<file path="src/rtl/cu_pkg.sv">
// Shared types and constants for the ctrl_sequencer control unit:
// opcodes, bus select codes, ALU ops, FSM states and decode classes.
package cu_pkg;

  localparam int unsigned LD_W = 11;

  typedef enum logic [3:0] {
    OP_NOP  = 4'h0,
    OP_MOV  = 4'h1,
    OP_LDAC = 4'h2,
    OP_STAC = 4'h3,
    OP_ADD  = 4'h4,
    OP_SUB  = 4'h5,
    OP_AND  = 4'h6,
    OP_OR   = 4'h7,
    OP_JMP  = 4'h8,
    OP_JMPZ = 4'h9,
    OP_HALT = 4'hF
  } opcode_e;

  localparam logic [3:0] BUS_AR = 4'd0;
  localparam logic [3:0] BUS_DR = 4'd1;
  localparam logic [3:0] BUS_R1 = 4'd2;
  localparam logic [3:0] BUS_R2 = 4'd3;
  localparam logic [3:0] BUS_R3 = 4'd4;
  localparam logic [3:0] BUS_RA = 4'd5;
  localparam logic [3:0] BUS_RB = 4'd6;
  localparam logic [3:0] BUS_RC = 4'd7;
  localparam logic [3:0] BUS_AC = 4'd8;
  localparam logic [3:0] BUS_IR = 4'd10;

  localparam logic [2:0] ALU_PASS = 3'd0;
  localparam logic [2:0] ALU_ADD  = 3'd1;
  localparam logic [2:0] ALU_SUB  = 3'd2;
  localparam logic [2:0] ALU_AND  = 3'd3;
  localparam logic [2:0] ALU_OR   = 3'd4;

  typedef enum logic [2:0] {
    ST_FETCH,
    ST_DECODE,
    ST_EXEC,
    ST_MEMRD,
    ST_MEMRD2,
    ST_MEMWR,
    ST_HALT
  } state_e;

  typedef enum logic [2:0] {
    CLS_NOP,
    CLS_MOV,
    CLS_ALU,
    CLS_LDAC,
    CLS_STAC,
    CLS_JMP,
    CLS_JMPZ,
    CLS_HALT
  } op_class_e;

  // Code 9 has no register behind it; 11..15 are unassigned.
  function automatic logic reg_code_valid(input logic [3:0] code);
    return (code <= BUS_AC) || (code == BUS_IR);
  endfunction

  function automatic logic [LD_W-1:0] ld_onehot(input logic [3:0] code);
    logic [LD_W-1:0] v;
    v = '0;
    if (reg_code_valid(code)) v = LD_W'(1) << code;
    return v;
  endfunction

endpackage

</file>
<file path="src/rtl/ctrl_sequencer_if.sv">
// Bus/handshake bundle between ctrl_sequencer (master) and the datapath/memory (slave).
interface ctrl_sequencer_if #(
  parameter int unsigned PC_W = 12
);
  logic [15:0]          ir;
  logic                 z_flag;
  logic                 mem_ack;
  logic [3:0]           bus_sel;
  logic [cu_pkg::LD_W-1:0] ld_en;
  logic                 ir_from_mem;
  logic [2:0]           alu_op;
  logic                 mem_rd;
  logic                 mem_wr;
  logic                 addr_sel;
  logic [PC_W-1:0]      pc;
  logic                 halted;
  logic                 illegal;
  logic                 err;

  modport master (
    input  ir, z_flag, mem_ack,
    output bus_sel, ld_en, ir_from_mem, alu_op, mem_rd, mem_wr, addr_sel,
           pc, halted, illegal, err
  );

  modport slave (
    output ir, z_flag, mem_ack,
    input  bus_sel, ld_en, ir_from_mem, alu_op, mem_rd, mem_wr, addr_sel,
           pc, halted, illegal, err
  );
endinterface

</file>
<file path="src/rtl/cu_decode.sv">
// Combinational instruction decode: opcode class, register-code validity,
// one-hot destination and ALU op. Illegal instructions decode as NOP.
module cu_decode
  import cu_pkg::*;
(
  input  logic [15:0]     ir,
  output op_class_e       op_class,
  output logic [3:0]      src,
  output logic [LD_W-1:0] dst_onehot,
  output logic [2:0]      alu_op,
  output logic [11:0]     target,
  output logic            illegal
);

  logic [3:0] dst;
  logic       src_ok;
  logic       dst_ok;

  assign src        = ir[11:8];
  assign dst        = ir[7:4];
  assign target     = ir[11:0];
  assign src_ok     = reg_code_valid(src);
  assign dst_ok     = reg_code_valid(dst);
  assign dst_onehot = ld_onehot(dst);

  always_comb begin
    op_class = CLS_NOP;
    alu_op   = ALU_PASS;
    illegal  = 1'b0;
    case (ir[15:12])
      OP_NOP:  op_class = CLS_NOP;
      OP_MOV: begin
        if (src_ok && dst_ok) op_class = CLS_MOV;
        else                  illegal  = 1'b1;
      end
      OP_ADD, OP_SUB, OP_AND, OP_OR: begin
        if (src_ok) begin
          op_class = CLS_ALU;
          case (ir[15:12])
            OP_ADD:  alu_op = ALU_ADD;
            OP_SUB:  alu_op = ALU_SUB;
            OP_AND:  alu_op = ALU_AND;
            default: alu_op = ALU_OR;
          endcase
        end else begin
          illegal = 1'b1;
        end
      end
      OP_LDAC: op_class = CLS_LDAC;
      OP_STAC: op_class = CLS_STAC;
      OP_JMP:  op_class = CLS_JMP;
      OP_JMPZ: op_class = CLS_JMPZ;
      OP_HALT: op_class = CLS_HALT;
      default: illegal  = 1'b1;
    endcase
  end

endmodule

</file>
<file path="src/rtl/ctrl_sequencer.sv">
// Fetch/decode/execute control sequencer: owns the PC and drives bus select,
// register loads and ALU op. Optional memory-wait watchdog: CU_TIMEOUT_EN.
module ctrl_sequencer
  import cu_pkg::*;
#(
  parameter int unsigned PC_W    = 12,
  parameter int unsigned TIMEOUT = 64
) (
  input logic              clk,
  input logic              rst_n,
  ctrl_sequencer_if.master bus
);

  state_e          state_q, state_d;
  logic [PC_W-1:0] pc_q, pc_d;
  logic            illegal_q, illegal_d;

  logic [3:0]      bus_sel_c;
  logic [LD_W-1:0] ld_en_c;
  logic            ir_from_mem_c;
  logic [2:0]      alu_op_c;
  logic            mem_rd_c;
  logic            mem_wr_c;
  logic            addr_sel_c;
  logic            halted_c;
  logic            fetch_hold;

  op_class_e       dec_class;
  logic [3:0]      dec_src;
  logic [LD_W-1:0] dec_dst_onehot;
  logic [2:0]      dec_alu_op;
  logic [11:0]     dec_target;
  logic            dec_illegal;

  cu_decode u_decode (
    .ir         (bus.ir),
    .op_class   (dec_class),
    .src        (dec_src),
    .dst_onehot (dec_dst_onehot),
    .alu_op     (dec_alu_op),
    .target     (dec_target),
    .illegal    (dec_illegal)
  );

`ifdef CU_TIMEOUT_EN
  localparam int unsigned CNT_W = $clog2(TIMEOUT + 1);
  logic [CNT_W-1:0] wait_cnt_q, wait_cnt_d;
  logic             err_q, err_d;
  logic             drop_q, drop_d;

  // After a timeout, FETCH idles one cycle so the dropped request is visible.
  assign fetch_hold = drop_q;
`else
  assign fetch_hold = 1'b0;
`endif

  always_comb begin
    state_d       = state_q;
    pc_d          = pc_q;
    illegal_d     = illegal_q;
    bus_sel_c     = BUS_AR;
    ld_en_c       = '0;
    ir_from_mem_c = 1'b0;
    alu_op_c      = ALU_PASS;
    mem_rd_c      = 1'b0;
    mem_wr_c      = 1'b0;
    addr_sel_c    = 1'b0;
    halted_c      = 1'b0;

    case (state_q)
      ST_FETCH: begin
        if (!fetch_hold) begin
          mem_rd_c = 1'b1;
          if (bus.mem_ack) begin
            ld_en_c[BUS_IR] = 1'b1;
            ir_from_mem_c   = 1'b1;
            pc_d            = pc_q + PC_W'(1);
            state_d         = ST_DECODE;
          end
        end
      end
      ST_DECODE: begin
        illegal_d = illegal_q | dec_illegal;
        case (dec_class)
          CLS_LDAC: state_d = ST_MEMRD;
          CLS_STAC: state_d = ST_MEMWR;
          CLS_HALT: state_d = ST_HALT;
          default:  state_d = ST_EXEC;
        endcase
      end
      ST_EXEC: begin
        case (dec_class)
          CLS_MOV: begin
            bus_sel_c = dec_src;
            ld_en_c   = dec_dst_onehot;
          end
          CLS_ALU: begin
            bus_sel_c       = dec_src;
            alu_op_c        = dec_alu_op;
            ld_en_c[BUS_AC] = 1'b1;
          end
          CLS_JMP:  pc_d = PC_W'(dec_target);
          CLS_JMPZ: if (bus.z_flag) pc_d = PC_W'(dec_target);
          default: ;
        endcase
        state_d = ST_FETCH;
      end
      ST_MEMRD: begin
        mem_rd_c   = 1'b1;
        addr_sel_c = 1'b1;
        if (bus.mem_ack) begin
          ld_en_c[BUS_DR] = 1'b1;
          state_d         = ST_MEMRD2;
        end
      end
      ST_MEMRD2: begin
        bus_sel_c       = BUS_DR;
        ld_en_c[BUS_AC] = 1'b1;
        state_d         = ST_FETCH;
      end
      ST_MEMWR: begin
        bus_sel_c  = BUS_AC;
        mem_wr_c   = 1'b1;
        addr_sel_c = 1'b1;
        if (bus.mem_ack) state_d = ST_FETCH;
      end
      ST_HALT: halted_c = 1'b1;
      default: state_d = ST_FETCH;
    endcase

`ifdef CU_TIMEOUT_EN
    err_d      = err_q;
    drop_d     = 1'b0;
    wait_cnt_d = '0;
    if ((mem_rd_c || mem_wr_c) && !bus.mem_ack) begin
      if (wait_cnt_q == CNT_W'(TIMEOUT - 1)) begin
        state_d = ST_FETCH;
        err_d   = 1'b1;
        drop_d  = 1'b1;
      end else begin
        wait_cnt_d = wait_cnt_q + CNT_W'(1);
      end
    end
`endif
  end

  always_ff @(posedge clk or negedge rst_n) begin
    if (!rst_n) begin
      state_q   <= ST_FETCH;
      pc_q      <= '0;
      illegal_q <= 1'b0;
    end else begin
      state_q   <= state_d;
      pc_q      <= pc_d;
      illegal_q <= illegal_d;
    end
  end

`ifdef CU_TIMEOUT_EN
  always_ff @(posedge clk or negedge rst_n) begin
    if (!rst_n) begin
      wait_cnt_q <= '0;
      err_q      <= 1'b0;
      drop_q     <= 1'b0;
    end else begin
      wait_cnt_q <= wait_cnt_d;
      err_q      <= err_d;
      drop_q     <= drop_d;
    end
  end

  assign bus.err = err_q;
`else
  assign bus.err = 1'b0;
`endif

  // Reset state decodes to FETCH, so gate strobes with rst_n to drop requests at once.
  assign bus.bus_sel     = rst_n ? bus_sel_c     : '0;
  assign bus.ld_en       = rst_n ? ld_en_c       : '0;
  assign bus.ir_from_mem = rst_n ? ir_from_mem_c : 1'b0;
  assign bus.alu_op      = rst_n ? alu_op_c      : '0;
  assign bus.mem_rd      = rst_n ? mem_rd_c      : 1'b0;
  assign bus.mem_wr      = rst_n ? mem_wr_c      : 1'b0;
  assign bus.addr_sel    = rst_n ? addr_sel_c    : 1'b0;
  assign bus.halted      = rst_n ? halted_c      : 1'b0;
  assign bus.pc          = pc_q;
  assign bus.illegal     = illegal_q;

endmodule

</file>
<file path="src/flat_wrapper.sv">
// flat-port wrapper written by rule: the top's interface ports become plain ports
module ctrl_sequencer_flat import cu_pkg::*;
#(
  parameter int unsigned PC_W    = 12,
  parameter int unsigned TIMEOUT = 64
)
  (clk, rst_n, bus_ir, bus_z_flag, bus_mem_ack, bus_bus_sel, bus_ld_en, bus_ir_from_mem, bus_alu_op, bus_mem_rd, bus_mem_wr, bus_addr_sel, bus_pc, bus_halted, bus_illegal, bus_err);
  ctrl_sequencer_if #(.PC_W(PC_W)) bus_i ();
  input logic clk;
  input logic rst_n;
  input wire logic [$bits(bus_i.ir)-1:0] bus_ir;
  input wire logic [$bits(bus_i.z_flag)-1:0] bus_z_flag;
  input wire logic [$bits(bus_i.mem_ack)-1:0] bus_mem_ack;
  output wire logic [$bits(bus_i.bus_sel)-1:0] bus_bus_sel;
  output wire logic [$bits(bus_i.ld_en)-1:0] bus_ld_en;
  output wire logic [$bits(bus_i.ir_from_mem)-1:0] bus_ir_from_mem;
  output wire logic [$bits(bus_i.alu_op)-1:0] bus_alu_op;
  output wire logic [$bits(bus_i.mem_rd)-1:0] bus_mem_rd;
  output wire logic [$bits(bus_i.mem_wr)-1:0] bus_mem_wr;
  output wire logic [$bits(bus_i.addr_sel)-1:0] bus_addr_sel;
  output wire logic [$bits(bus_i.pc)-1:0] bus_pc;
  output wire logic [$bits(bus_i.halted)-1:0] bus_halted;
  output wire logic [$bits(bus_i.illegal)-1:0] bus_illegal;
  output wire logic [$bits(bus_i.err)-1:0] bus_err;
  assign bus_i.ir = bus_ir;
  assign bus_i.z_flag = bus_z_flag;
  assign bus_i.mem_ack = bus_mem_ack;
  assign bus_bus_sel = bus_i.bus_sel;
  assign bus_ld_en = bus_i.ld_en;
  assign bus_ir_from_mem = bus_i.ir_from_mem;
  assign bus_alu_op = bus_i.alu_op;
  assign bus_mem_rd = bus_i.mem_rd;
  assign bus_mem_wr = bus_i.mem_wr;
  assign bus_addr_sel = bus_i.addr_sel;
  assign bus_pc = bus_i.pc;
  assign bus_halted = bus_i.halted;
  assign bus_illegal = bus_i.illegal;
  assign bus_err = bus_i.err;
  ctrl_sequencer #(.PC_W(PC_W), .TIMEOUT(TIMEOUT)) u_core (.clk(clk), .rst_n(rst_n), .bus(bus_i));
endmodule
</file>
<file path="config.mk">
export PLATFORM = ihp-sg13g2
export DESIGN_NAME = ctrl_sequencer_flat
export DESIGN_NICKNAME = d
export VERILOG_FILES = /design/src/rtl/cu_pkg.sv /design/src/rtl/ctrl_sequencer_if.sv /design/src/rtl/cu_decode.sv /design/src/rtl/ctrl_sequencer.sv /design/src/flat_wrapper.sv
export SDC_FILE = /design/constraint.sdc
export NUM_CORES = 1
export LEC_CHECK = 0
export BUFFER_PORTS_ARGS = -buffer_cell sg13g2_buf_1
export CORE_ASPECT_RATIO = 1.75
export CORE_MARGIN = 24
export CORE_UTILIZATION = 32
export CTS_BUF_LIST = sg13g2_buf_8
export CTS_CLUSTER_SIZE = 8
export DETAILED_ROUTE_END_ITERATION = 7
export PLACE_DENSITY = 0.62
export SYNTH_ARGS = -nofsm -noshare
export SYNTH_HDL_FRONTEND = slang
export SYNTH_SLANG_ARGS = --single-unit
export TNS_END_PERCENT = 50
</file>
<file path="constraint.sdc">
create_clock -name clk -period 1.14 [get_ports clk]
set_input_delay 0.114 -clock clk [delete_from_list [all_inputs] [get_ports clk]]
set_output_delay 0.114 -clock clk [all_outputs]
set_load 0.005 [all_outputs]
</file>
======== Word-level counts from Yosys, hierarchy flattened ========
Index checks and enable logic that the tools add are counted.
storage, ports and cells
  bits in registers ....................... 16
  bits in latches ......................... 0
  bits in writable memories ............... 0
  ROM bits ................................ 0
  input port bits ......................... 20
  output and inout bits ................... 37
  word-level logic and storage cells ...... 98
  memories ................................ 0
cells by class
  add/subtract/negate cells ............... 1
  multipliers ............................. 0
  div/mod/pow operators ................... 0
  $lt $le $gt $ge ......................... 2
  equality and inequality tests ........... 30
  shift-type cells ........................ 1
  multiplexer cells ....................... 46
  bitwise gates (word level) .............. 2
  reductions and logical operators ........ 13
operators by type and width
  kind                                                                    count
  12-bit one-hot mux with 2 select lines                                  2
  12-bit two-way mux                                                      2
  3-bit two-way mux                                                       8
  11-bit two-way mux                                                      2
  3-bit equality test (second input constant)                             7
  3-bit one-hot mux with 7 select lines                                   1
  4-bit equality test (second input constant)                             5
  3-bit one-hot mux with 3 select lines                                   2
  4-bit by 3-bit equality test with 1-bit output (second input constant)  4
  1-bit two-way mux                                                       16
  3-bit one-hot mux with 5 select lines                                   1
  12-bit by 1-bit adder with 12-bit output (second input constant)        1
  3-bit by 2-bit equality test with 1-bit output (second input constant)  4
  4-bit one-hot mux with 3 select lines                                   1
  1-bit by 4-bit left shift with 11-bit output (first input constant)     1
  4-bit by 2-bit equality test with 1-bit output (second input constant)  2
  4-bit <= comparator (second input constant)                             2
  4-bit two-way mux                                                       2
  8-bit two-way mux                                                       1
  1-bit one-hot mux with 2 select lines                                   4
  4-bit AND reduction                                                     2
  3-bit by 1-bit equality test with 1-bit output (second input constant)  2
  6-bit two-way mux                                                       1
  2-bit != test (second input constant)                                   3
  14 further kinds                                                        19

======== Longest topological paths before layout ========
Gate-level depths: netlist (run 1).
  word-level depth ........................ 10
  mapped depth ............................ 7
  depth with buffers taken out ............ 4

======== Hierarchy ========
From an unflattened synthesis (run 1), not the netlist that was laid out.
unflattened totals
  cells, all modules ...................... 239
  area, all modules ....................... 2,948.3 sq um
by module, submodules not included
  module          times used  cells each  area each (sq um)  seq. area each (sq um)
  ctrl_sequencer  1           175         2,382.2            783.8
  cu_decode       1           64          566.1              0.0

======== Worst setup path after synthesis (run 1) ========
No wires, ideal clock.
  path kind ............................... flip-flop to output port
  start ................................... register u_core.state_q[0]
  end ..................................... output port bus_ld_en[4]
  arrival ................................. 0.858 ns
  data required time ...................... 1.026 ns
  setup slack ............................. 0.168 ns
  cell stages (with the launch flop) ...... 7
  cell sequence ........................... dfrbpq_1 > buf_8 > nand2b_1 > buf_4 > nor3_2 > nand3_1 > nor4_2
on the way
  word-level cells in the longest chain between the ends .. 3
ends and longest elaborated chain
  what                                            line                   text
  start, declared                                 ctrl_sequencer.sv:14   state_e state_q, state_d;
  start signal, assigned                          ctrl_sequencer.sv:153  state_q <= state_d;
  3-bit by 2-bit equality test with 1-bit output  ctrl_sequencer.sv:70   case (state_q)
  6-bit two-way mux                               ctrl_sequencer.sv:70
  11-bit two-way mux                              ctrl_sequencer.sv:179  assign bus.ld_en = rst_n ? ld_en_c : '0;
  end, declared                                   flat_wrapper.sv:15     output wire logic [$bits(bus_i.ld_en)-1:0] bus_ld_en;
No other way between the ends.

======== Final worst setup path (run 1) ========
  start ................................... input port bus_ir[6]
  end ..................................... output port bus_ld_en[10]
on the way
  word-level cells in the longest chain between the ends .. 9
ends and longest elaborated chain
  what                                                               line                   text
  start, declared                                                    flat_wrapper.sv:11     input wire logic [$bits(bus_i.ir)-1:0] bus_ir;
  4-bit <= comparator / 4-bit equality test (equally long branches)  cu_pkg.sv:61           return (code <= BUS_AC) || (code == BUS_IR);
  1-bit logical OR                                                   cu_pkg.sv:61
  1-bit logical AND                                                  cu_decode.sv:33        if (src_ok && dst_ok) op_class = CLS_MOV;
  1-bit two-way mux                                                  cu_decode.sv:33
  3-bit one-hot mux with 7 select lines                              cu_decode.sv:30        case (ir[15:12])
  3-bit by 1-bit equality test with 1-bit output                     ctrl_sequencer.sv:92   case (dec_class)
  2-bit two-way mux *                                                ctrl_sequencer.sv:92
  1-bit one-hot mux with 2 select lines *                            ctrl_sequencer.sv:70
  11-bit two-way mux *                                               ctrl_sequencer.sv:179
Mark *: on every way between the ends. The rest lies on a longest branch, timed or not.

==> flow_metrics.py, run 1 <==
metrics = {
    "run_status": {
        "status": "complete, but fails checks",
        "violations": "setup timing",
    },
    "synth": {
        "syn_area_per_cell_um2": 12.77,
        "yosysWarnings": 1,
        "syn_inst": 220,
        "yosysUniqueCellTypes": 34,
        "ys_ff_latch": 16,
        "synth-seq-area-share": 0.2791,
        "netlist_area_um2": 2809,
    },
    "layout": {
        "post-route-util": 0.4456,
        "multiInputGateArea_um2": 1822,
        "regArea_um2": 789.3,
        "drive_gt1_frac": 0.1840,
        "nets": 348,
        "fillers": 547,
        "area_delta_synth_final_pct": 35.40,
        "antenna-diode-count": 0,
        "fin_cells": 326,
    },
    "timing": {
        "slew_violations": 0,
        "drv_fanout": 0,
        "setup_slack_ns": -0.02163,
        "finalHoldViolations": 0,
        "min_period_ns": 1.162,
        "skew_ns": 0.003641,
        "rsz0062_at_grt": "yes",
        "worstMarginPinSlew_ns": 0.2252,
        "whs_ns": 0.2087,
        "setup_viol": 4,
        "slew-limit-headroom": 0.9102,
        "timing.fmax_mhz": 860.9,
        "min_period_over_period": 1.019,
        "fin_setup_tns_ns": -0.05303,
    },
    "global_route": {
        "grt_max_degree": 9,
        "antenna_found_initial": 0,
        "grt_pass1_wl_mm": 13.04,
        "grt_overflow": 0,
        "grt_pass1_vias": 1977,
        "grt_use_total": 0.05853,
    },
    "pwr": {
        "switching_share": 0.3582,
        "p_sw_mw": 1.174,
        "peakVddDrop_mv": 9.850,
        "powerDensity_nw_per_um2": 862.0,
        "power.internal_mw": 2.104,
        "p_seq_frac": 0.375,
        "leakage_nw": 312.9,
        "p_comb_frac": 0.475,
        "clock_power_share": 0.150,
    },
    "floorplan": {
        "core_area_um2": 8535,
        "fp-row-count": 32,
        "tapCellCount": 0,
        "die_x_um": 118.8,
        "start_util": 0.3291,
        "die-height_um": 171.9,
        "die-area_um2": 20430,
        "pin_count": 57,
    },
    "place": {
        "io_buffers": 54,
        "routabilityCongestion": 0.5646,
        "place_ws_ns": -0.01241,
        "dp.cells": 306,
        "hpwlAfterDp_mm": 6.962,
    },
    "setup_path": {
        "end_kind": "output port",
        "regToRegStartpoint": "u_core.state_q[2]",
        "crit_path_max_fanout": 4,
        "cpMostUsedCell": "buf_1",
        "ff2ff_setup_slack_ns": 0.02,
        "crit_buf_inv": 4,
        "r2r_end": "u_core.bus.pc[0]",
        "cpLargestDelayFamily": "buffers and inverters",
        "crit_path_start_kind": "input port",
        "crit_path_max_incr_delay_ns": 0.23,
        "crit_arrival_ns": 1.05,
        "worstPathRequired_ns": 1.03,
        "crit_path_top_delay_cell": "or4_1",
        "cp.depth": 8,
        "reg2reg_depth": 7,
        "crit_chain": "buf_1, o21ai_1, buf_1, nand4_1, buf_2, or4_1, o21ai_1, buf_1",
        "critical_path_class": "in -> out",
    },
    "drt": {
        "ant_nets": 0,
        "drt_pass1_iterations": 4,
        "drc": 0,
        "routed_wirelength_mm": 8.693,
        "vias": 2100,
        "vias_per_cell": 6.442,
        "avgRoutedWirePerCell_um": 26.67,
        "drt_iter0_drc": 293,
    },
    "hold_path": {
        "hold_depth": 3,
        "hp-class": "in -> reg",
        "min_to": "u_core.bus.pc[2]",
        "min-delay-start": "bus_ir[2]",
    },
    "clock_network": {
        "numClockSinks": 16,
        "cts.clk_slew.worst_paths_ns": 0.02,
        "hold_buffers": 0,
        "root_buffer": "buf_8",
        "cts_tree": "done",
        "clk_latency_ns": 0.14,
        "cts_buffer_depth": 2,
        "cts_max_level": 2,
        "numCtsBuffers": 5,
    },
    "run": {
        "drv_cap": 0,
    },
}
[synth_stat cells]
cell      instances  share of area
or4_1             2          0.010
buf_8             1         0.0084
nand2_1          17          0.044
nor4_1            2         0.0078
or2_1             3         0.0097
and4_1            7          0.036
a21oi_1           8          0.026
buf_2             5          0.016
buf_4             4          0.021
nand3_1           6          0.019
xnor2_1           1         0.0052
nor2b_1           8          0.026
nand4_1           5          0.019
or3_1             4          0.018
and2_1            3         0.0097
dfrbpq_1         16           0.28
a22oi_1          13          0.050
and3_1            3          0.014
nor2_2            1         0.0039
tielo             1         0.0026
buf_1             5          0.013
inv_1            17          0.033
mux2_1            1         0.0065
nor4_2            2          0.016
nor3_2            2          0.012
nor3_1           10          0.032
a21o_1           14          0.063
nand3b_1          3          0.014
a221oi_1          6          0.031
xor2_1            1         0.0052
nor2b_2           1         0.0045
nand2b_1          6          0.019
o21ai_1          26          0.084
nor2_1           16          0.041
[per-stage QoR]
step,instance area (um^2),total power [mW]
detailed placement,3440,2.630
global placement,3440,2.628
floorplan,2816,2.085
finish,3803,3.278
CTS,3681,3.208
global route,3803,3.493
[kinds of logic after synthesis]
logic type | Yosys count | synth area share
flip-flops | 16 | 0.2791
buffers and inverters | 32 | 0.09110
AND/OR/NAND/NOR | 101 | 0.3560
AO/OA/AOI/OAI | 67 | 0.2544
other | 1 | 0.002584
multiplexers | 1 | 0.006461
XOR/XNOR | 2 | 0.01034
[power groups by stage]
stage	Combinational [mW]	Clock, mW	Sequential [mW]
floorplan	0.862	0	1.22
global placement	1.40	0	1.22
detailed placement	1.40	0	1.23
CTS	1.49	0.497	1.22
global route	1.71	0.525	1.25
finish	1.56	0.491	1.23
[flip-flops by register name, indices dropped and copies added, names as in the netlist]
register	flops
u_core.bus.illegal	1
u_core.bus.pc	12
u_core.state_q	3
[per-layer routing]
layer,vias up,track usage,wire length [um]
Metal5,-,0,0
Metal4,0,0,512
Metal3,98,0.07963,3391
Metal2,974,0.1656,4789
Metal1,1028,-,-
[area by class of cell]
cell class,instances,share of cell area
Timing Repair Buffer,115,0.2538
Tie cell,2,0.003817
Inverter,17,0.02481
Multi-Input combinational cell,171,0.4790
Clock buffer,5,0.03101
Sequential cell,16,0.2075
[cell usage in the layout, fill, tap and decap left out, types with 4 or more instances in the layout]
cell type,n
buf_8,9
nor3_1,10
nand2b_1,5
inv_1,16
a21oi_1,7
and4_1,6
nand2_2,5
nor2_2,4
or3_1,4
a221oi_1,6
buf_2,24
nand4_1,5
o21ai_1,26
nor2_1,13
dfrbpq_1,13
a21o_1,14
nand2_1,12
nor2b_1,6
nand3_1,6
buf_1,84
a22oi_1,13
[worst reg2reg max path: cells and delay by family, from the launching register on]
kind	cells	stage delay, ns
AOI/OAI and AO/OA	2	0.27
and+or+nand+nor	2	0.27
DFF	1	0.19
buffers and inverters	3	0.29
[worst max path at each step]
stage	startpoint	to	slack (ns)
global placement	bus_ir[10]	bus_bus_sel[0]	-0.007
CTS	u_core.state_q[0]	bus_ld_en[4]	-0.02
detailed placement	bus_ir[10]	bus_ld_en[10]	-0.01
finish	bus_ir[6]	bus_ld_en[10]	-0.02
floorplan	u_core.state_q[0]	bus_ld_en[4]	0.17
global route	bus_ir[6]	bus_ld_en[2]	-0.08
[what timing repair did]
| item | CTS | global route |
|---|---|---|
| setup buffers | 9 | 6 |
| endpoints found under the setup margin | 19 | 32 |
| resized for setup | 15 | 24 |
| cloned | 0 | 0 |
| pin swaps | 9 | 13 |
Note: power is estimated with default switching activity, not from simulation.
==> run 2, diff against run 1 <==
==> constraint.sdc (replaced) <==
create_clock -name clk -period 1.14 [get_ports clk]
set_input_delay 0.057 -clock clk [delete_from_list [all_inputs] [get_ports clk]]
set_output_delay 0.057 -clock clk [all_outputs]
set_load 0.005 [all_outputs]
==> run 2 against run 1 <==
  * The run now ends clean
  * Clock-buffer cell count did not move
  * Via count fell by 7.2%
  * Sequential share of layout area rose by 1.0 points
  * Maximum frequency rose by 3.6%
  * Register-to-register slack barely moved
  * Worst hold slack got worse by 0.055 ns
  * Die area did not move
  * Worst setup slack improved by 0.040 ns
  * Non-clock buffer count fell by 14
  * Utilization fell by 2.1 points
  * Cell area fell by 4.7%
  * Largest power group unchanged
==> flow_metrics.py, run 2 (same netlist as run 1, synthesis figures left out) <==
metrics = {
    "drt": {
        "drt_pass1_iterations": 4,
        "wl_metal2_mm": 4.510,
        "vias": 1948,
        "avgRoutedWirePerCell_um": 26.10,
        "drt_iter0_drc": 186,
        "vias_per_cell": 6.244,
        "wl_metal3_mm": 3.078,
        "route.metal4.wl_um": 553,
        "ant_nets": 0,
        "routed_wirelength_mm": 8.142,
        "drc": 0,
    },
    "pwr": {
        "powerDensity_nw_per_um2": 879.4,
        "switching_share": 0.3515,
        "p_sw_mw": 1.121,
        "clock_power_share": 0.151,
        "leakage_nw": 318.2,
        "peakVddDrop_mv": 11.35,
        "p_seq_frac": 0.388,
        "power.internal_mw": 2.067,
        "p_comb_frac": 0.461,
    },
    "timing": {
        "skew_ns": 0.002442,
        "slew-limit-headroom": 0.9220,
        "rsz0062_at_grt": "yes",
        "min_period_over_period": 0.9840,
        "finalHoldViolations": 0,
        "setup_viol": 0,
        "drv_fanout": 0,
        "min_period_ns": 1.122,
        "timing.fmax_mhz": 891.5,
        "fin_setup_tns_ns": 0,
        "worstMarginPinSlew_ns": 0.1956,
        "slew_violations": 0,
    },
    "clock_network": {
        "cts.clk_slew.worst_paths_ns": 0.03,
        "root_buffer": "buf_8",
        "numClockSinks": 16,
        "cts_max_level": 2,
        "hold_buffers": 0,
        "cts_buffer_depth": 2,
        "cts_tree": "done",
        "clk_latency_ns": 0.14,
        "numCtsBuffers": 5,
    },
    "global_route": {
        "antenna_found_initial": 0,
        "grt_pass1_vias": 1866,
        "grt_overflow": 0,
        "grt_use_total": 0.05620,
        "grt_pass1_wl_mm": 12.46,
        "grt_max_degree": 9,
    },
    "setup_path": {
        "worstPathRequired_ns": 1.08,
        "crit_path_max_fanout": 4,
        "critical_path_class": "reg -> out",
        "crit_path_start_kind": "flip-flop",
        "end_kind": "output port",
        "crit_arrival_ns": 1.06,
    },
    "floorplan": {
        "die-area_um2": 20430,
        "die_x_um": 118.8,
        "tapCellCount": 0,
        "fp-row-count": 32,
        "die-height_um": 171.9,
        "core_area_um2": 8535,
        "start_util": 0.3291,
        "pin_count": 57,
    },
    "run": {
        "drv_cap": 0,
    },
    "place": {
        "hpwlAfterDp_mm": 6.842,
        "place_area_um2": 3387,
        "io_buffers": 54,
        "routabilityCongestion": 0.5660,
    },
    "hold_path": {
        "hp-class": "in -> reg",
    },
    "layout": {
        "final_common_cell": "buf_1",
        "drive_gt1_frac": 0.1218,
        "nets": 334,
        "finalInstanceArea_um2": 3625,
        "largest_register_ffs": 12,
        "antenna-diode-count": 0,
        "area_delta_synth_final_pct": 29.07,
        "final_cell_mix": "buf_1 (80), o21ai_1 (26), inv_1 (17), nor2_1 (16), nand2_1 (16)",
    },
    "run_status": {
        "status": "finished clean",
    },
}
-- run 2: final timing paths --
check | to | from | slack, ns | depth (start not counted)
setup / recovery | bus_ld_en[8] | u_core.state_q[0] | 0.02 | 6
max in group asynchronous | u_core.bus.pc[6] | rst_n | 0.55 | 3
hold reg to reg | u_core.bus.illegal | u_core.bus.illegal | 0.28 | 2
hold / removal | u_core.bus.pc[3] | bus_ir[3] | 0.15 | 3
min in group asynchronous | u_core.bus.pc[8] | rst_n | 0.33 | 2
setup reg to reg | u_core.bus.pc[7] | u_core.state_q[0] | 0.03 | 6
-- run 2: per-layer routing --
metal	global-route usage	vias up	share of wire
Metal2	0.1642	882	0.55
Metal1	-	992	-
Metal3	0.07188	74	0.38
Metal5	0	-	0
Metal4	0.0009410	0	0.068
-- run 2: worst max-delay path: stages (launching register included) --
cell      delay, ns
dfrbpq_2       0.20
buf_8          0.08
nor2b_2        0.05
nand3_1        0.12
or4_1          0.26
o21ai_1        0.11
buf_2          0.10
-- run 2: final cells by class --
type,count,area (um^2)
clock buffers,5,117.9
tie cells,2,14.52
multi-input cells,171,1774
fillers,575,4910
repair buffers,101,836.4
inverters,17,92.53
flip-flops and latches,16,789.3
-- run 2: stage by stage --
step / worst slack [ns] / total power, mW / std cells / hold WS [ns] / utilization
floorplan: 0.1948 / 2.085 / 221 / 0.1375 / -
global placement: 0.01884 / 2.600 / 301 / 0.2760 / 0.3969
detailed placement: 0.007065 / 2.609 / 301 / 0.2795 / 0.3969
CTS: -0.005602 / 3.110 / 308 / 0.1529 / 0.4150
global route: -0.06568 / 3.422 / 312 / 0.1548 / 0.4247
finish: 0.01828 / 3.188 / 312 / 0.1536 / 0.4247
-- run 2: power by group through the flow --
| stage | Sequential (mW) | Combinational [mW] | Clock, mW |
|---|---|---|---|
| global route | 1.26 | 1.65 | 0.513 |
| floorplan | 1.22 | 0.862 | 0 |
| CTS | 1.22 | 1.40 | 0.484 |
| global placement | 1.22 | 1.38 | 0 |
| finish | 1.24 | 1.47 | 0.482 |
| detailed placement | 1.23 | 1.38 | 0 |
-- run 2: what timing repair did --
action | CTS | global route
endpoints found under the setup margin | 12 | 30
resized for setup | 5 | 14
pin swaps | 3 | 8
setup buffers | 2 | 4
==> run 3, diff against run 2 <==
CORE_ASPECT_RATIO = default   (was 1.75)
CORE_UTILIZATION = 45   (was 32)
PLACE_DENSITY = 0.8   (was 0.62)
==> run 3 against run 2 <==
  * The flow now finishes with violations (setup timing)
  * Clock power is 1% lower
  * Combinational power is essentially flat
  * Highest routed layer is now Metal5
  * Clock-buffer cell count unchanged
  * Largest power group unchanged
==> flow_metrics.py, run 3 (same netlist as run 1, synthesis figures left out) <==
metrics = {
    "timing": {
        "min_period_ns": 1.149,
        "min_period_over_period": 1.008,
        "timing.fmax_mhz": 870.6,
        "drv_fanout": 0,
        "slew-limit-headroom": 0.9083,
        "worstMarginPinSlew_ns": 0.2298,
        "setup_viol": 1,
        "skew_ns": 0.001251,
        "rsz0062_at_grt": "yes",
        "finalHoldViolations": 0,
        "setup_slack_ns": -0.008671,
        "slew_violations": 0,
    },
    "drt": {
        "wl_metal2_mm": 3.576,
        "vias": 1949,
        "ant_nets": 0,
        "drt_pass1_iterations": 4,
        "wl_metal3_mm": 3.720,
        "drt_iter0_drc": 179,
        "route.metal4.wl_um": 506,
        "drc": 0,
        "avgRoutedWirePerCell_um": 25.22,
        "vias_per_cell": 6.287,
        "routed_wirelength_mm": 7.819,
    },
    "setup_path": {
        "reg2reg_depth": 5,
        "critical_path_class": "reg -> out",
        "crit_arrival_ns": 1.09,
        "end_kind": "output port",
        "crit_path_max_fanout": 5,
        "worstPathRequired_ns": 1.08,
        "crit_path_start_kind": "flip-flop",
    },
    "clock_network": {
        "cts_buffer_depth": 2,
        "clk_latency_ns": 0.14,
        "hold_buffers": 0,
        "numClockSinks": 16,
        "root_buffer": "buf_8",
        "cts_max_level": 2,
        "numCtsBuffers": 5,
        "cts_tree": "done",
        "cts.clk_slew.worst_paths_ns": 0.02,
    },
    "floorplan": {
        "fp-row-count": 20,
        "pin_count": 57,
        "die-area_um2": 16130,
        "core_area_um2": 5951,
        "tapCellCount": 0,
        "die_x_um": 127.0,
        "die-height_um": 127.0,
        "start_util": 0.4720,
    },
    "pwr": {
        "p_total_mw": 3.180,
        "switching_share": 0.3528,
        "p_seq_frac": 0.386,
        "powerDensity_nw_per_um2": 880.4,
        "clock_power_share": 0.150,
        "peakVddDrop_mv": 4.498,
        "p_comb_frac": 0.464,
        "power.internal_mw": 2.058,
        "leakage_nw": 163.8,
        "p_sw_mw": 1.122,
    },
    "layout": {
        "final_common_cell": "buf_1",
        "nets": 332,
        "largest_register_ffs": 12,
        "final_cell_mix": "buf_1 (80), o21ai_1 (26), inv_1 (16), nand2_1 (16), nor2_1 (15)",
        "drive_gt1_frac": 0.1194,
        "area_delta_synth_final_pct": 28.62,
        "post-route-util": 0.6070,
        "antenna-diode-count": 0,
        "fin_cells": 310,
    },
    "global_route": {
        "grt_pass1_wl_mm": 12.32,
        "grt_overflow": 0,
        "antenna_found_initial": 0,
        "grt_pass1_vias": 1992,
        "grt_max_degree": 9,
        "grt_use_total": 0.06799,
    },
    "hold_path": {
        "hold_depth": 3,
        "hp-class": "in -> reg",
    },
    "place": {
        "routabilityCongestion": 0.5870,
        "dp.cells": 300,
        "place_ws_ns": 0.05996,
        "hpwlAfterDp_mm": 6.329,
        "io_buffers": 54,
    },
    "run": {
        "drv_cap": 0,
    },
    "run_status": {
        "violations": "setup timing",
        "status": "complete, but fails checks",
    },
}
run 3: power by group through the flow:
stage / clock network (mW) / logic (mW) / registers (mW)
6_report: 0.477 / 1.47 / 1.23
3_5_place_dp: 0 / 1.36 / 1.23
5_1_grt: 0.514 / 1.64 / 1.26
4_1_cts: 0.487 / 1.39 / 1.23
3_3_place_gp: 0 / 1.34 / 1.21
2_1_floorplan: 0 / 0.862 / 1.22
run 3: layout make-up:
class | instances | area, um^2
fill | 342 | 2339
tie | 2 | 14.52
timing repair buffer | 99 | 818.3
multi-input combinational | 171 | 1780
sequential | 16 | 787.5
clock buffer | 5 | 117.9
inverter | 17 | 94.35
run 3: per-stage QoR:
step / cell area (um^2) / hold WS (ns) / TNS (ns)
6_report: 3612 / 0.1623 / -0.008671
5_1_grt: 3612 / 0.1635 / -0.3045
4_1_cts: 3518 / 0.1521 / 0
3_5_place_dp: 3377 / 0.2841 / 0
3_3_place_gp: 3377 / 0.2715 / 0
2_1_floorplan: 2816 / 0.1375 / 0
run 3: worst max-delay path: stages, from the launching register on:
cell      delay [ns]
dfrbpq_2        0.21
nor2b_2         0.12
nand3_1         0.12
or4_1           0.27
o21ai_1         0.12
buf_2           0.11
run 3: worst paths after layout:
path | from | endpoint | slack (ns)
setup reg to reg | u_core.state_q[0] | u_core.bus.pc[0] | 0.06
min in group asynchronous | rst_n | u_core.state_q[1] | 0.38
setup / recovery | u_core.state_q[1] | bus_ld_en[8] | -0.009
max in group asynchronous | rst_n | u_core.bus.pc[7] | 0.46
hold reg to reg | u_core.bus.illegal | u_core.bus.illegal | 0.30
hold / removal | bus_ir[2] | u_core.bus.pc[2] | 0.16
run 3: repair_timing:
action	in CTS	in global routing
endpoints found under the hold margin	0	0
setup buffers	1	4
resized for setup	5	19
setup endpoints to repair	10	23
pin swaps	2	5
run 3: routing by layer:
metal	part of all wire	track usage
Metal2	0.46	0.1593
Metal3	0.48	0.1120
Metal4	0.065	0.006723
Metal5	0.0020	0
